### src/rtl/dmem_store_buffer_if.sv
// Bus bundle for dmem_store_buffer: core request/response side plus the data memory side.
// master = core + memory environment, slave = the store buffer itself.
interface dmem_store_buffer_if;
   logic [31:0] req_addr;
   logic [31:0] req_dataW;
   logic [1:0]  req_store_sel;
   logic [2:0]  req_load_sel;
   logic        req_st;
   logic        req_ld;
   logic        flush;
   logic [31:0] dataR;
   logic        stall;
   logic [31:0] mem_addr;
   logic [31:0] mem_dataW;
   logic [1:0]  mem_store_sel;
   logic [2:0]  mem_load_sel;
   logic        mem_wr_en;
   logic [31:0] mem_dataR;

   modport master (
      output req_addr, req_dataW, req_store_sel, req_load_sel, req_st, req_ld, flush, mem_dataR,
      input  dataR, stall, mem_addr, mem_dataW, mem_store_sel, mem_load_sel, mem_wr_en
   );

   modport slave (
      input  req_addr, req_dataW, req_store_sel, req_load_sel, req_st, req_ld, flush, mem_dataR,
      output dataR, stall, mem_addr, mem_dataW, mem_store_sel, mem_load_sel, mem_wr_en
   );
endinterface

### src/rtl/dmem_store_buffer.sv
// FIFO store buffer between core and byte-addressed data memory; drains one store per non-load cycle.
// Optional macro STORE_BUF_FWD_EN: forward buffered bytes into loads instead of stalling loads.
module dmem_store_buffer #(
   parameter int DEPTH = 4,
   parameter int PTR_W = 2
) (
   input logic clk,
   input logic rst,
   dmem_store_buffer_if.slave bus
);
   localparam logic [1:0] STORE_SEL_B = 2'd0;
   localparam logic [1:0] STORE_SEL_H = 2'd1;
   localparam logic [1:0] STORE_SEL_W = 2'd2;
   localparam logic [2:0] LOAD_SEL_B  = 3'd0;
   localparam logic [2:0] LOAD_SEL_BU = 3'd1;
   localparam logic [2:0] LOAD_SEL_H  = 3'd2;
   localparam logic [2:0] LOAD_SEL_HU = 3'd3;
   localparam logic [2:0] LOAD_SEL_W  = 3'd4;

   logic [DEPTH-1:0] valid;
   logic [31:0]      e_addr [DEPTH];
   logic [31:0]      e_data [DEPTH];
   logic [2:0]       e_size [DEPTH];
   logic [PTR_W-1:0] head, tail;
   logic [PTR_W:0]   count;

   logic       not_empty, stall_for_ld, drain, enq;
   logic [2:0] req_size;
   logic [7:0] raw [4];
   logic [31:0] load_word;

   assign not_empty = (count != '0);

`ifdef STORE_BUF_FWD_EN
   assign stall_for_ld = 1'b0;
`else
   assign stall_for_ld = bus.req_ld && not_empty;
`endif

   assign bus.stall = stall_for_ld || (bus.flush && not_empty);
   // A load that actually executes owns the memory port; everything else lets the head drain.
   assign drain     = not_empty && valid[head] && !(bus.req_ld && !stall_for_ld);
   assign enq       = bus.req_st && !bus.stall;

   always_comb begin
      case (bus.req_store_sel)
         STORE_SEL_B: req_size = 3'd1;
         STORE_SEL_H: req_size = 3'd2;
         default:     req_size = 3'd4;
      endcase
   end

   always_comb begin
      bus.mem_addr      = drain ? e_addr[head] : bus.req_addr;
      bus.mem_dataW     = e_data[head];
      bus.mem_wr_en     = drain;
      bus.mem_load_sel  = LOAD_SEL_W;
      case (e_size[head])
         3'd1:    bus.mem_store_sel = STORE_SEL_B;
         3'd2:    bus.mem_store_sel = STORE_SEL_H;
         default: bus.mem_store_sel = STORE_SEL_W;
      endcase
   end

   // Raw load bytes; with forwarding, entries are walked oldest to youngest so the youngest wins.
   always_comb begin
      for (int k = 0; k < 4; k++) begin
         raw[k] = bus.mem_dataR[8*k +: 8];
`ifdef STORE_BUF_FWD_EN
         for (int i = 0; i < DEPTH; i++) begin
            logic [PTR_W-1:0] idx;
            logic [31:0]      off;
            idx = head + PTR_W'(i);
            off = bus.req_addr + 32'(k) - e_addr[idx];
            if (((PTR_W+1)'(i) < count) && valid[idx] && (off < {29'd0, e_size[idx]}))
               raw[k] = e_data[idx][{off[1:0], 3'b000} +: 8];
         end
`endif
      end
   end

   always_comb begin
      case (bus.req_load_sel)
         LOAD_SEL_B:  load_word = {{24{raw[0][7]}}, raw[0]};
         LOAD_SEL_BU: load_word = {24'd0, raw[0]};
         LOAD_SEL_H:  load_word = {{16{raw[1][7]}}, raw[1], raw[0]};
         LOAD_SEL_HU: load_word = {16'd0, raw[1], raw[0]};
         LOAD_SEL_W:  load_word = {raw[3], raw[2], raw[1], raw[0]};
         default:     load_word = 32'd0;
      endcase
      bus.dataR = (bus.req_ld && !stall_for_ld) ? load_word : 32'd0;
   end

   always_ff @(posedge clk or posedge rst) begin
      if (rst) begin
         valid <= '0;
         head  <= '0;
         tail  <= '0;
         count <= '0;
      end else begin
         // Clear before set: when full, the drained head slot is the slot being refilled.
         if (drain) begin
            valid[head] <= 1'b0;
            head        <= head + 1'b1;
         end
         if (enq) begin
            valid[tail] <= 1'b1;
            tail        <= tail + 1'b1;
         end
         count <= count + (PTR_W+1)'(enq) - (PTR_W+1)'(drain);
      end
   end

   always_ff @(posedge clk) begin
      if (enq) begin
         e_addr[tail] <= bus.req_addr;
         e_data[tail] <= bus.req_dataW;
         e_size[tail] <= req_size;
      end
   end
endmodule
### src/flat_wrapper.sv
// flat-port wrapper written by rule: the top's interface ports become plain ports
module dmem_store_buffer_flat 
#(
   parameter int DEPTH = 4,
   parameter int PTR_W = 2
)
  (clk, rst, bus_req_addr, bus_req_dataW, bus_req_store_sel, bus_req_load_sel, bus_req_st, bus_req_ld, bus_flush, bus_mem_dataR, bus_dataR, bus_stall, bus_mem_addr, bus_mem_dataW, bus_mem_store_sel, bus_mem_load_sel, bus_mem_wr_en);
  dmem_store_buffer_if bus_i ();
  input logic clk;
  input logic rst;
  input wire logic [$bits(bus_i.req_addr)-1:0] bus_req_addr;
  input wire logic [$bits(bus_i.req_dataW)-1:0] bus_req_dataW;
  input wire logic [$bits(bus_i.req_store_sel)-1:0] bus_req_store_sel;
  input wire logic [$bits(bus_i.req_load_sel)-1:0] bus_req_load_sel;
  input wire logic [$bits(bus_i.req_st)-1:0] bus_req_st;
  input wire logic [$bits(bus_i.req_ld)-1:0] bus_req_ld;
  input wire logic [$bits(bus_i.flush)-1:0] bus_flush;
  input wire logic [$bits(bus_i.mem_dataR)-1:0] bus_mem_dataR;
  output wire logic [$bits(bus_i.dataR)-1:0] bus_dataR;
  output wire logic [$bits(bus_i.stall)-1:0] bus_stall;
  output wire logic [$bits(bus_i.mem_addr)-1:0] bus_mem_addr;
  output wire logic [$bits(bus_i.mem_dataW)-1:0] bus_mem_dataW;
  output wire logic [$bits(bus_i.mem_store_sel)-1:0] bus_mem_store_sel;
  output wire logic [$bits(bus_i.mem_load_sel)-1:0] bus_mem_load_sel;
  output wire logic [$bits(bus_i.mem_wr_en)-1:0] bus_mem_wr_en;
  assign bus_i.req_addr = bus_req_addr;
  assign bus_i.req_dataW = bus_req_dataW;
  assign bus_i.req_store_sel = bus_req_store_sel;
  assign bus_i.req_load_sel = bus_req_load_sel;
  assign bus_i.req_st = bus_req_st;
  assign bus_i.req_ld = bus_req_ld;
  assign bus_i.flush = bus_flush;
  assign bus_i.mem_dataR = bus_mem_dataR;
  assign bus_dataR = bus_i.dataR;
  assign bus_stall = bus_i.stall;
  assign bus_mem_addr = bus_i.mem_addr;
  assign bus_mem_dataW = bus_i.mem_dataW;
  assign bus_mem_store_sel = bus_i.mem_store_sel;
  assign bus_mem_load_sel = bus_i.mem_load_sel;
  assign bus_mem_wr_en = bus_i.mem_wr_en;
  dmem_store_buffer #(.DEPTH(DEPTH), .PTR_W(PTR_W)) u_core (.clk(clk), .rst(rst), .bus(bus_i));
endmodule
### config.mk
export PLATFORM = ihp-sg13g2
export DESIGN_NAME = dmem_store_buffer_flat
export DESIGN_NICKNAME = d
export VERILOG_FILES = /design/src/rtl/dmem_store_buffer_if.sv /design/src/rtl/dmem_store_buffer.sv /design/src/flat_wrapper.sv
export SDC_FILE = /design/constraint.sdc
export NUM_CORES = 1
export LEC_CHECK = 0
export BUFFER_PORTS_ARGS = -buffer_cell sg13g2_buf_2
export CAP_MARGIN = 10
export CORE_MARGIN = 24
export CORE_UTILIZATION = 40
export DETAILED_ROUTE_END_ITERATION = 12
export PLACE_DENSITY = 0.6
export SLEW_MARGIN = 0
export SYNTH_ARGS = -nofsm -noshare
export SYNTH_HDL_FRONTEND = slang
export SYNTH_SLANG_ARGS = --single-unit
### constraint.sdc
create_clock -name clk -period 1.5 [get_ports clk]
set_clock_uncertainty 0.05 [all_clocks]
set_input_delay 0.3 -clock clk [delete_from_list [all_inputs] [get_ports clk]]
set_output_delay 0.3 -clock clk [all_outputs]
set_load 0.02 [all_outputs]
* Yosys cells after proc, flatten, opt, wreduce, memory -nomap -nowiden *
Memory sizes are Yosys's and may differ from the RTL's.
Index checks and enable logic that the tools add are counted.

operators by class
  equal/unequal tests = 7
  add/sub/neg operators = 4
  bitwise logic cells = 3
  reductions and logical operators = 15
  divide/modulo/power cells = 0
  $lt $le $gt $ge = 4
  muxes and demuxes = 15
  shift-type cells = 0
  $mul = 0

operators with widths
  operator                                                     count
  one-hot mux 32 bit (5 select lines)                          1
  two-way mux 32 bit                                           2
  == test 3 x 2 -> 1 bit (second input constant)               3
  logical AND 1 bit                                            8
  two-way mux 4 bit                                            2
  == test 3 x 1 -> 1 bit (second input constant)               2
  less-than comparator 2 x 3 -> 1 bit (second input constant)  2
  one-hot mux 3 bit (2 select lines)                           1
  two-way mux 1 bit                                            5
  adder 2 x 1 -> 2 bit (second input constant)                 2
  bitwise AND 4 bit                                            1
  demux 1 bit (select 2 bit)                                   2
  >= comparator 2 x 1 -> 1 bit (second input constant)         2
  inverter 4 bit                                               1
  bitwise OR 4 bit                                             1
  one-hot mux 2 bit (2 select lines)                           1
  adder 3 x 1 -> 3 bit                                         1
  == test 3 bit (second input constant)                        1
  logical NOT 1 bit                                            3
  logical NOT 3 bit                                            1
  nonzero test 3 bit                                           1
  subtractor 3 x 1 -> 3 bit                                    1
  binary-select mux 1 bit (select 2 bit)                       1
  == test 2 x 1 -> 1 bit (second input constant)               1
  other kinds (2)                                              2

word-level totals
  latch bits = 0
  bits in registers = 11
  input port bits = 106
  logic and storage cells = 55
  memory bits (writable) = 268
  ROM bits = 0
  output and inout port bits = 103
  memories = 3

memory list
  memory         words  width  rd ports  clocked after Yosys merged registers in  wr ports  line                     text
  u_core.e_addr  4      32     1         0                                        1         dmem_store_buffer.sv:21  logic [31:0] e_addr [DEPTH];
  u_core.e_data  4      32     1         0                                        1         dmem_store_buffer.sv:22  logic [31:0] e_data [DEPTH];
  u_core.e_size  4      3      1         0                                        1         dmem_store_buffer.sv:23  logic [2:0] e_size [DEPTH];

* Logic depth before layout (Yosys ltp) *
Gate-level depths: netlist of run 1.

  word-level depth = 9
  mapped depth = 9
  depth with buffers taken out = 5

* Worst setup path before layout of run 1 *
Ideal clock, no wire load.

  path kind = register to output
  start = register u_core.head[0]
  end = output port bus_mem_addr[10]
  path buffers = 2
  data arrival time = 1111 ps
  data required time = 1150 ps
  stages on the path, launching flop included = 5
  setup slack = 39 ps
  path through = dfrbpq_1 -> buf_8 -> buf_1 -> mux4_1 -> mux2_1

between the ends
  longest elaborated chain between the ends = 5
  elaborated cells between the ends (all ways) = 6
  those cells by class = 3 x mux; 2 x reduce/logical; 1 x memory

RTL lines
  element                                  line                      text
  start, declared                          dmem_store_buffer.sv:24   logic [PTR_W-1:0] head, tail;
  start signal, assigned                   dmem_store_buffer.sv:104  head <= head + 1'b1;
  binary-select mux 1 bit (select 2 bit)   dmem_store_buffer.sv:42   assign drain = not_empty && valid[head] && !(bus.req_ld && !stall_for_ld);
  two-way mux 1 bit (not written as such)  dmem_store_buffer.sv:42
  logical AND 1 bit (2 in a row)           dmem_store_buffer.sv:42
  two-way mux 32 bit *                     dmem_store_buffer.sv:54   bus.mem_addr = drain ? e_addr[head] : bus.req_addr;
  end, declared                            flat_wrapper.sv:21        output wire logic [$bits(bus_i.mem_addr)-1:0] bus_mem_addr;

Mark *: on every way between the ends. The rest lies on a longest branch, timed or not. The select of a mux whose other input is x is not followed.

* Final worst setup path of run 1 *
  start = register u_core.head[1]
  end = output port bus_mem_addr[5]

The elaborated chain is that of the path after synthesis.

==> results by group, run 1 <==
Status
  – Result of the run: finished, violations left
  – Violated checks: setup timing

STA
  – Shortest period the worst path allows: 1.69 ns
  – Pin slew with the least headroom to its limit: 0.309 ns
  – Count of endpoints failing hold in the final timing report: 0
  – Min Hold Slack: 0.161 ns
  – Min setup slack post-route: -0.189 ns
  – Final setup TNS: -7.37 ns
  – Achievable frequency: 592 MHz
  – Pins over their fanout limit: 0
  – Number of pins exceeding their max-slew limit in the final report: 0
  – Relative slew margins: roughly 90%
  – Tcrit/Tclk final: 113%
  – Setup repair after global routing missed its margin: yes
  – Setup Viol. Count Final: 81

Clocking
  – Worst-Skew Late Latency: 0.30 ns
  – Clock transition at the register clock pins on the worst setup and hold paths after CTS: about 0.03 ns
  – Number of clock sinks: 279
  – Maximum buffer depth of the clock tree: 3
  – TritonCTS clock tree: done
  – Num CTS Buffers: 44
  – Clock root buffer: sg13g2_buf_8
  – Count of H-tree levels built during CTS: 3

Pwr
  – Post-layout total power: 36.8 mW
  – Static leakage power: 1990 nW
  – Total internal power: 28.4 mW
  – Switching power: 8.40 mW
  – Switching share of power: 22.8%
  – Fraction of power consumed by sequential logic: 44.6%
  – Combinational fraction of design power: 37.7%
  – Peak VDD IR: around 13000 uV
  – Clock share of power: 17.7%
  – Power per standard cell area: approximately 1100 nW/um^2

Setup path
  – Crit Path Category: reg -> out
  – Data arrival time of the critical path: 1.34 ns
  – Highest fanout seen on the critical path: 7
  – Kind of capture point of the worst setup path: output pin
  – Startpoint types: flip-flop
  – Required time of the critical path: 1.15 ns

Place
  – Placed standard-cell area: 28100 sq um
  – GPL Wtd Cong: between 0.5 and 0.6
  – PortBufs: 205
  – Number of instances in the placed design: 1352
  – Worst slack at placement: 0.00717 ns
  – Detailed placer's ending HPWL: 33.6 mm

Die
  – Placement row count: 64
  – Well tap count: 0
  – Die Area: 85800 sq um
  – Initial core utilization: 40.5%
  – Area of the core region: 59200 sq um
  – I/O pin count: 209
  – DIE WIDTH: slightly below 300 um
  – Height of the die: 293 um

Finish
  – Share of layout cells above drive strength 1: 27.1%
  – Number of inserted diodes: 0
  – Final standard cell count with taps included and fillers excluded: 1431
  – Area Growth Syn to Fin: 33.9%
  – Fill cells: 2994
  – Post-layout util: 54.3%
  – Most common cell after layout, fill and taps aside: sg13g2_mux2_1
  – Sequential cell area: 13700 sq um
  – Post-route cell area: 32100 sq um
  – Final layout net count: 1533
  – Commonest cells after routing, fill and taps aside: sg13g2_mux2_1 (300), sg13g2_dfrbpq_1 (274), sg13g2_tiehi (269)
  – Multi-input logic area: just over 9000 sq um

Routing
  – DRC marker count from the first detailed-route iteration: 292
  – Total wire length: 45.6 mm
  – Amount of wire on Metal3 after detailed routing: 20.1 mm
  – DR vias: approximately 8100
  – DR vias/cell: 5.65
  – Post-route ant nets: 0
  – Total length of routed Metal4 wires: around 370 um
  – DRC violation count after routing: 0
  – DRT Metal2 WL: 25.1 mm
  – Detailed Routing Iterations Pass 1: 4
  – Wire per inst: ~32 um

Min path
  – Hold WC Path Type: in -> reg

Synthesis
  – Instance count of the mapped netlist: 847
  – Post-synthesis area per instance: between 20 and 30 sq um
  – Post-synthesis sequential area ratio: 56.9%
  – Post-synthesis sequential element count: 279
  – Syn Std Cell Area: between 20000 and 25000 sq um
  – Number of synthesis warnings: 1
  – Synth unique cells: 31

Global routing
  – Largest net degree at the start of global routing: 9
  – Sum of overflow across all layers after global routing: 0
  – Number of antenna violations at the first check in global routing: 0
  – Wire length of the first global-routing pass: between 60 and 70 mm
  – Number of global-route vias before repair: 8974
  – All-layer global routing usage: 6.74%

Run
  – Reported max-cap violation count: 0
[worst max-delay path, stage by stage, from the launching register on]
cell and delay (ns):
sg13g2_dfrbpq_2 0.20, sg13g2_mux4_1 0.22, sg13g2_nand2b_1 0.11, sg13g2_inv_4 0.06, sg13g2_buf_16 0.09, sg13g2_buf_16 0.07
sg13g2_mux2_1 0.18, sg13g2_buf_8 0.10
[cells by family after synthesis]
family                    count (synthesis)  share of synthesized area [%]
AOI/OAI and AO/OA                        48                           2.05
xor gates and xnor gates                  4                          0.242
buffers and inverters                    79                           4.75
DFF                                     279                           56.9
muxes                                   368                           33.5
other                                     2                         0.0605
and+or+nand+nor                          67                           2.49
[final timing paths]
check | startpoint | endpoint | slack, ns | cells past startpoint
worst max-delay path | u_core.head[1] | bus_mem_addr[5] | -0.19 | 7
worst min-delay path | bus_req_dataW[1] | u_core.e_data[1][1] | 0.16 | 2
worst max register to register | u_core.count[2] | u_core.e_data[3][18] | 0.10 | 9
worst min register to register | u_core.valid[3] | u_core.valid[3] | 0.26 | 2
max in group asynchronous | rst | u_core.valid[3] | 0.86 | 3
min in group asynchronous | rst | u_core.head[1] | 0.28 | 2
[cell usage after synthesis, drive strengths merged]
cell type | number | share of area (%)
mux2 | 300 | 23
dfrbpq | 279 | 57
buf | 69 | 4.5
mux4 | 68 | 11
nand2 | 20 | 0.60
a21oi | 19 | 0.72
nor2 | 14 | 0.42
a21o | 10 | 0.53
and2 | 10 | 0.38
inv | 10 | 0.25
a22oi | 9 | 0.41
o21ai | 9 | 0.34
nand2b | 7 | 0.26
nor3 | 5 | 0.31
nor2b | 4 | 0.15
xnor2 | 3 | 0.18
or2 | 2 | 0.076
or3 | 2 | 0.11
a221oi | 1 | 0.060
nand3 | 1 | 0.038
nand3b | 1 | 0.053
nor4 | 1 | 0.091
tiehi | 1 | 0.030
tielo | 1 | 0.030
xor2 | 1 | 0.060
[repair_timing]
action | 4_1_cts | 5_1_grt
endpoints found under the setup margin | 99 | 97
gates resized for setup | 82 | 93
endpoints found under the hold margin | 0 | 0
pin swaps | 8 | 12
setup buffers | 16 | 16
hold buffers | 0 | 0
[layout make-up]
class | instances | area share, %
clock buffer | 49 | 6.30
inverter | 10 | 0.186
sequential | 279 | 42.5
tie | 271 | 6.12
multi-input combinational | 487 | 29.0
timing repair buffer | 334 | 15.8
clock inverter | 1 | 0.0169
[layer usage]
| metal | vias up | share of wire (%) | GRT usage (%) |
|---|---|---|---|
| Metal5 | - | 0 | 0 |
| Metal4 | 0 | 0.80 | 0 |
| Metal3 | 79 | 44 | 11.1 |
| Metal2 | 3685 | 55 | 16.3 |
| Metal1 | 4315 | - | - |
[power by group through the flow]
stage               sequential, mW  combinational [mW]  clock (mW)
finish                        16.4                13.9        6.52
global route                  16.7                14.8        6.88
global placement              16.5                11.1           0
floorplan                     16.0                8.31           0
detailed placement            16.5                11.2           0
CTS                           16.5                12.7        6.62
[sequential cells by signal (all words and copies together) (netlist names)]
| register | count |
|---|---|
| u_core.e_size | 12 |
| u_core.tail | 2 |
| u_core.head | 2 |
| u_core.e_data | 128 |
| u_core.e_addr | 128 |
| u_core.count | 3 |
| u_core.valid | 4 |
Power figures use the tool's default switching activity.
==> run 2, diff against run 1 <==
==> constraint.sdc (replaced) <==
create_clock -name clk -period 1.5 [get_ports clk]
set_clock_uncertainty 0.05 [all_clocks]
set_input_delay 0.3 -clock clk [delete_from_list [all_inputs] [get_ports clk]]
set_output_delay 0.3 -clock clk [all_outputs]
set_load 0.005 [all_outputs]
==> run 2 against run 1 <==
  * The run still ends with setup timing unresolved
  * Routed wire length is 1.8% lower
  * Sequential power about the same
  * Final cell count about the same
  * Clock power barely moved
  * Fmax up 0.32%
  * Combinational power shrank 14%
  * Register-to-register slack got worse by 0.02 ns
  * Sequential share of layout area is 0.77 points higher
  * Via count down 1.9%
  * Critical endpoint is now bus_mem_addr[14]
  * Largest power group unchanged
==> results by group, run 2 (synthesized netlist as in run 1, its figures left out) <==
Place
  – Detailed placer's ending HPWL: 33.8 mm (+0.61%)
  – PortBufs: 205 (unchanged)
  – GPL Wtd Cong: 0.531 (+1.3%)

Die
  – DIE WIDTH: 293 um (unchanged)
  – Area of the core region: 59200 sq um (unchanged)
  – Well tap count: 0 (unchanged)
  – Height of the die: 293 um (unchanged)
  – Initial core utilization: 40.5% (unchanged)
  – I/O pin count: 209 (unchanged)
  – Die Area: 85800 sq um (unchanged)
  – Placement row count: 64 (unchanged)

Global routing
  – Number of global-route vias before repair: 8903 (-0.79%)
  – Wire length of the first global-routing pass: 66.6 mm (-0.39%)
  – All-layer global routing usage: 6.70% (-0.042 points)
  – Largest net degree at the start of global routing: 9 (unchanged)
  – Number of antenna violations at the first check in global routing: 0 (unchanged)
  – Sum of overflow across all layers after global routing: 0 (unchanged)

Clocking
  – Clock transition at the register clock pins on the worst setup and hold paths after CTS: 0.03 ns (about the same)
  – Worst-Skew Late Latency: 0.30 ns (about the same)
  – Count of H-tree levels built during CTS: 3 (unchanged)
  – Hold-fix buffer count after cts: 0 (unchanged)
  – Num CTS Buffers: 44 (unchanged)
  – TritonCTS clock tree: done
  – Maximum buffer depth of the clock tree: 3 (unchanged)
  – Number of clock sinks: 279 (unchanged)
  – Clock root buffer: sg13g2_buf_8

Routing
  – DR vias/cell: 5.53 (-2.0%)
  – Total wire length: 44.8 mm (-1.8%)
  – Total length of routed Metal4 wires: 244 um (-33%)
  – DR vias: 7922 (-1.9%)
  – DRT Metal2 WL: 25.1 mm (-0.16%)
  – Wire per inst: 31.3 um (-1.9%)
  – DRC violation count after routing: 0 (unchanged)
  – Amount of wire on Metal3 after detailed routing: 19.4 mm (-3.3%)
  – DRC marker count from the first detailed-route iteration: 340 (+16%)
  – Post-route ant nets: 0 (unchanged)
  – Detailed Routing Iterations Pass 1: 4 (unchanged)

Setup path
  – Required time of the critical path: 1.15 ns (about the same)
  – Crit path max-delay cell type: sg13g2_mux4_1
  – FF-to-FF End: u_core.e_data[2][5]
  – Cell Chain, Critical Path: mux4_1 -> nand2b_1 -> inv_4 -> buf_8 -> buf_16 -> mux2_1 -> buf_2
  – Highest fanout seen on the critical path: 8 (+1)
  – Kind of cell adding the most delay to the critical path: multiplexers
  – Worst setup slack for register-to-register paths: 0.08 ns (-0.02 ns)
  – Critical Path Start: u_core.head[1]
  – Logic depth of the worst path, buffers included: 7 (unchanged)
  – Crit Path Category: reg -> out
  – Last element of the critical path: bus_mem_addr[14]
  – Data arrival time of the critical path: 1.33 ns (about the same)
  – Worst path buffer plus inverter count: 4 (unchanged)
  – Kind of capture point of the worst setup path: output pin
  – Longest individual stage delay on the worst path: 0.22 ns (about the same)
  – Source of the worst register-to-register timing path: u_core.count[0]
  – Worst reg-to-reg path cell count: 10 (+1)
  – Startpoint types: flip-flop

STA
  – Pin slew with the least headroom to its limit: 0.298 ns (-0.0113 ns)
  – Final setup TNS: -6.10 ns (+1.27 ns)
  – Achievable frequency: 594 MHz (+0.32%)
  – Min setup slack post-route: -0.183 ns (+0.00545 ns)
  – Pins over their fanout limit: 0 (unchanged)
  – Count of endpoints failing hold in the final timing report: 0 (unchanged)
  – Setup Viol. Count Final: 58 (-28%)
  – Setup repair after global routing missed its margin: yes
  – Shortest period the worst path allows: 1.68 ns (-0.00545 ns)
  – Relative slew margins: 88.1% (+0.45 points)
  – Tcrit/Tclk final: 112% (-0.36 points)
  – Number of pins exceeding their max-slew limit in the final report: 0 (unchanged)

Pwr
  – Switching share of power: 21.0% (-1.8 points)
  – Total internal power: 27.5 mW (-3.1%)
  – Power per standard cell area: 1100 nW/um^2 (-3.7%)
  – Fraction of power consumed by sequential logic: 47.1% (+2.5 points)
  – Post-layout total power: 34.8 mW (-5.4%)
  – Switching power: 7.30 mW (-13%)
  – Static leakage power: 2000 nW (+0.64%)
  – Combinational fraction of design power: 34.2% (-3.5 points)
  – Clock share of power: 18.6% (+0.9 points)
  – Peak VDD IR: 12900 uV (+2.1%)

Finish
  – Sequential cell area: 13700 sq um (unchanged)
  – Largest registers: u_core.e_addr: 128 flops, u_core.e_data: 128 flops, u_core.e_size: 12 flops
  – Multi-input logic area: 9310 sq um (about the same)
  – Fill cells: 3065 (+2.4%)
  – Most common cell after layout, fill and taps aside: sg13g2_mux2_1
  – Post-layout util: 53.3% (-0.96 points)
  – Area Growth Syn to Fin: 31.5%
  – Number of inserted diodes: 0 (unchanged)
  – Commonest cells after routing, fill and taps aside: sg13g2_mux2_1 (300), sg13g2_dfrbpq_1 (274), sg13g2_tiehi (269)
  – Share of layout cells above drive strength 1: 27.2% (+0.12 points)
  – Final layout net count: 1534 (+0.065%)

Status
  – Violated checks: setup timing
  – Result of the run: finished, violations left

Min path
  – Hold WC Path Type: in -> reg

Run
  – Reported max-cap violation count: 0 (unchanged)
## run 2: area by class of cell
| class | instances | share of cell area, % |
|---|---|---|
| multi-input combinational | 487 | 29.5 |
| inverter | 10 | 0.190 |
| sequential | 279 | 43.3 |
| tie | 271 | 6.23 |
| clock buffer | 49 | 6.42 |
| timing repair buffer | 335 | 14.3 |
| clock inverter | 1 | 0.0172 |
## run 2: worst reg2reg max path: stages, from the launching register on
cell,delay (ns)
sg13g2_dfrbpq_2,0.18
sg13g2_nor3_2,0.10
sg13g2_buf_2,0.12
sg13g2_buf_1,0.08
sg13g2_o21ai_1,0.07
sg13g2_buf_4,0.11
sg13g2_nor3_2,0.11
sg13g2_buf_8,0.12
sg13g2_buf_2,0.09
sg13g2_buf_4,0.13
sg13g2_mux2_1,0.17
## run 2: power groups by stage
stage                     sequential, mW  combinational, mW  clock, mW
after CTS                           16.5               11.5       6.59
after global placement              16.5               10.3          0
after floorplan                     16.0               7.40          0
after global routing                16.7               12.8       6.86
after detailed placement            16.5               10.3          0
final                               16.4               11.9       6.49
## run 2: what timing repair did
| action | CTS | global route |
|---|---|---|
| hold endpoints to repair | 0 | 0 |
| cloned | 0 | 0 |
| pin swaps | 8 | 13 |
| setup buffers | 9 | 23 |
| setup endpoints to repair | 121 | 110 |
| resized for setup | 84 | 50 |
## run 2: worst min-delay path by stage
stage	from	endpoint	slack [ns]	cells past startpoint
6_report	bus_req_dataW[15]	u_core.e_data[2][15]	0.16	2
3_3_place_gp	u_core.valid[2]	u_core.valid[2]	0.24	2
5_1_grt	bus_req_dataW[15]	u_core.e_data[2][15]	0.12	2
2_1_floorplan	u_core.valid[3]	u_core.valid[3]	0.22	2
4_1_cts	bus_req_dataW[15]	u_core.e_data[2][15]	0.13	2
3_5_place_dp	u_core.valid[2]	u_core.valid[2]	0.25	2
## run 2: metrics by stage
stage	cell area [sq um]	std cells	setup slack, ns	hold WS, ns
6_report	31600	1432	-0.183	0.160
5_1_grt	31600	1432	-0.311	0.121
4_1_cts	31000	1414	-0.236	0.129
3_5_place_dp	28200	1357	-0.200	0.251
3_3_place_gp	28100	1352	0.0199	0.237
2_1_floorplan	26000	1116	0.0895	0.223
## run 2: routing by layer
metal / vias up / part of all wire (%) / global-route usage (%)
Metal1: 4312 / - / -
Metal2: 3573 / 56 / 16.4
Metal3: 37 / 43 / 10.9
Metal4: 0 / 0.54 / 0.0753
Metal5: - / 0 / 0
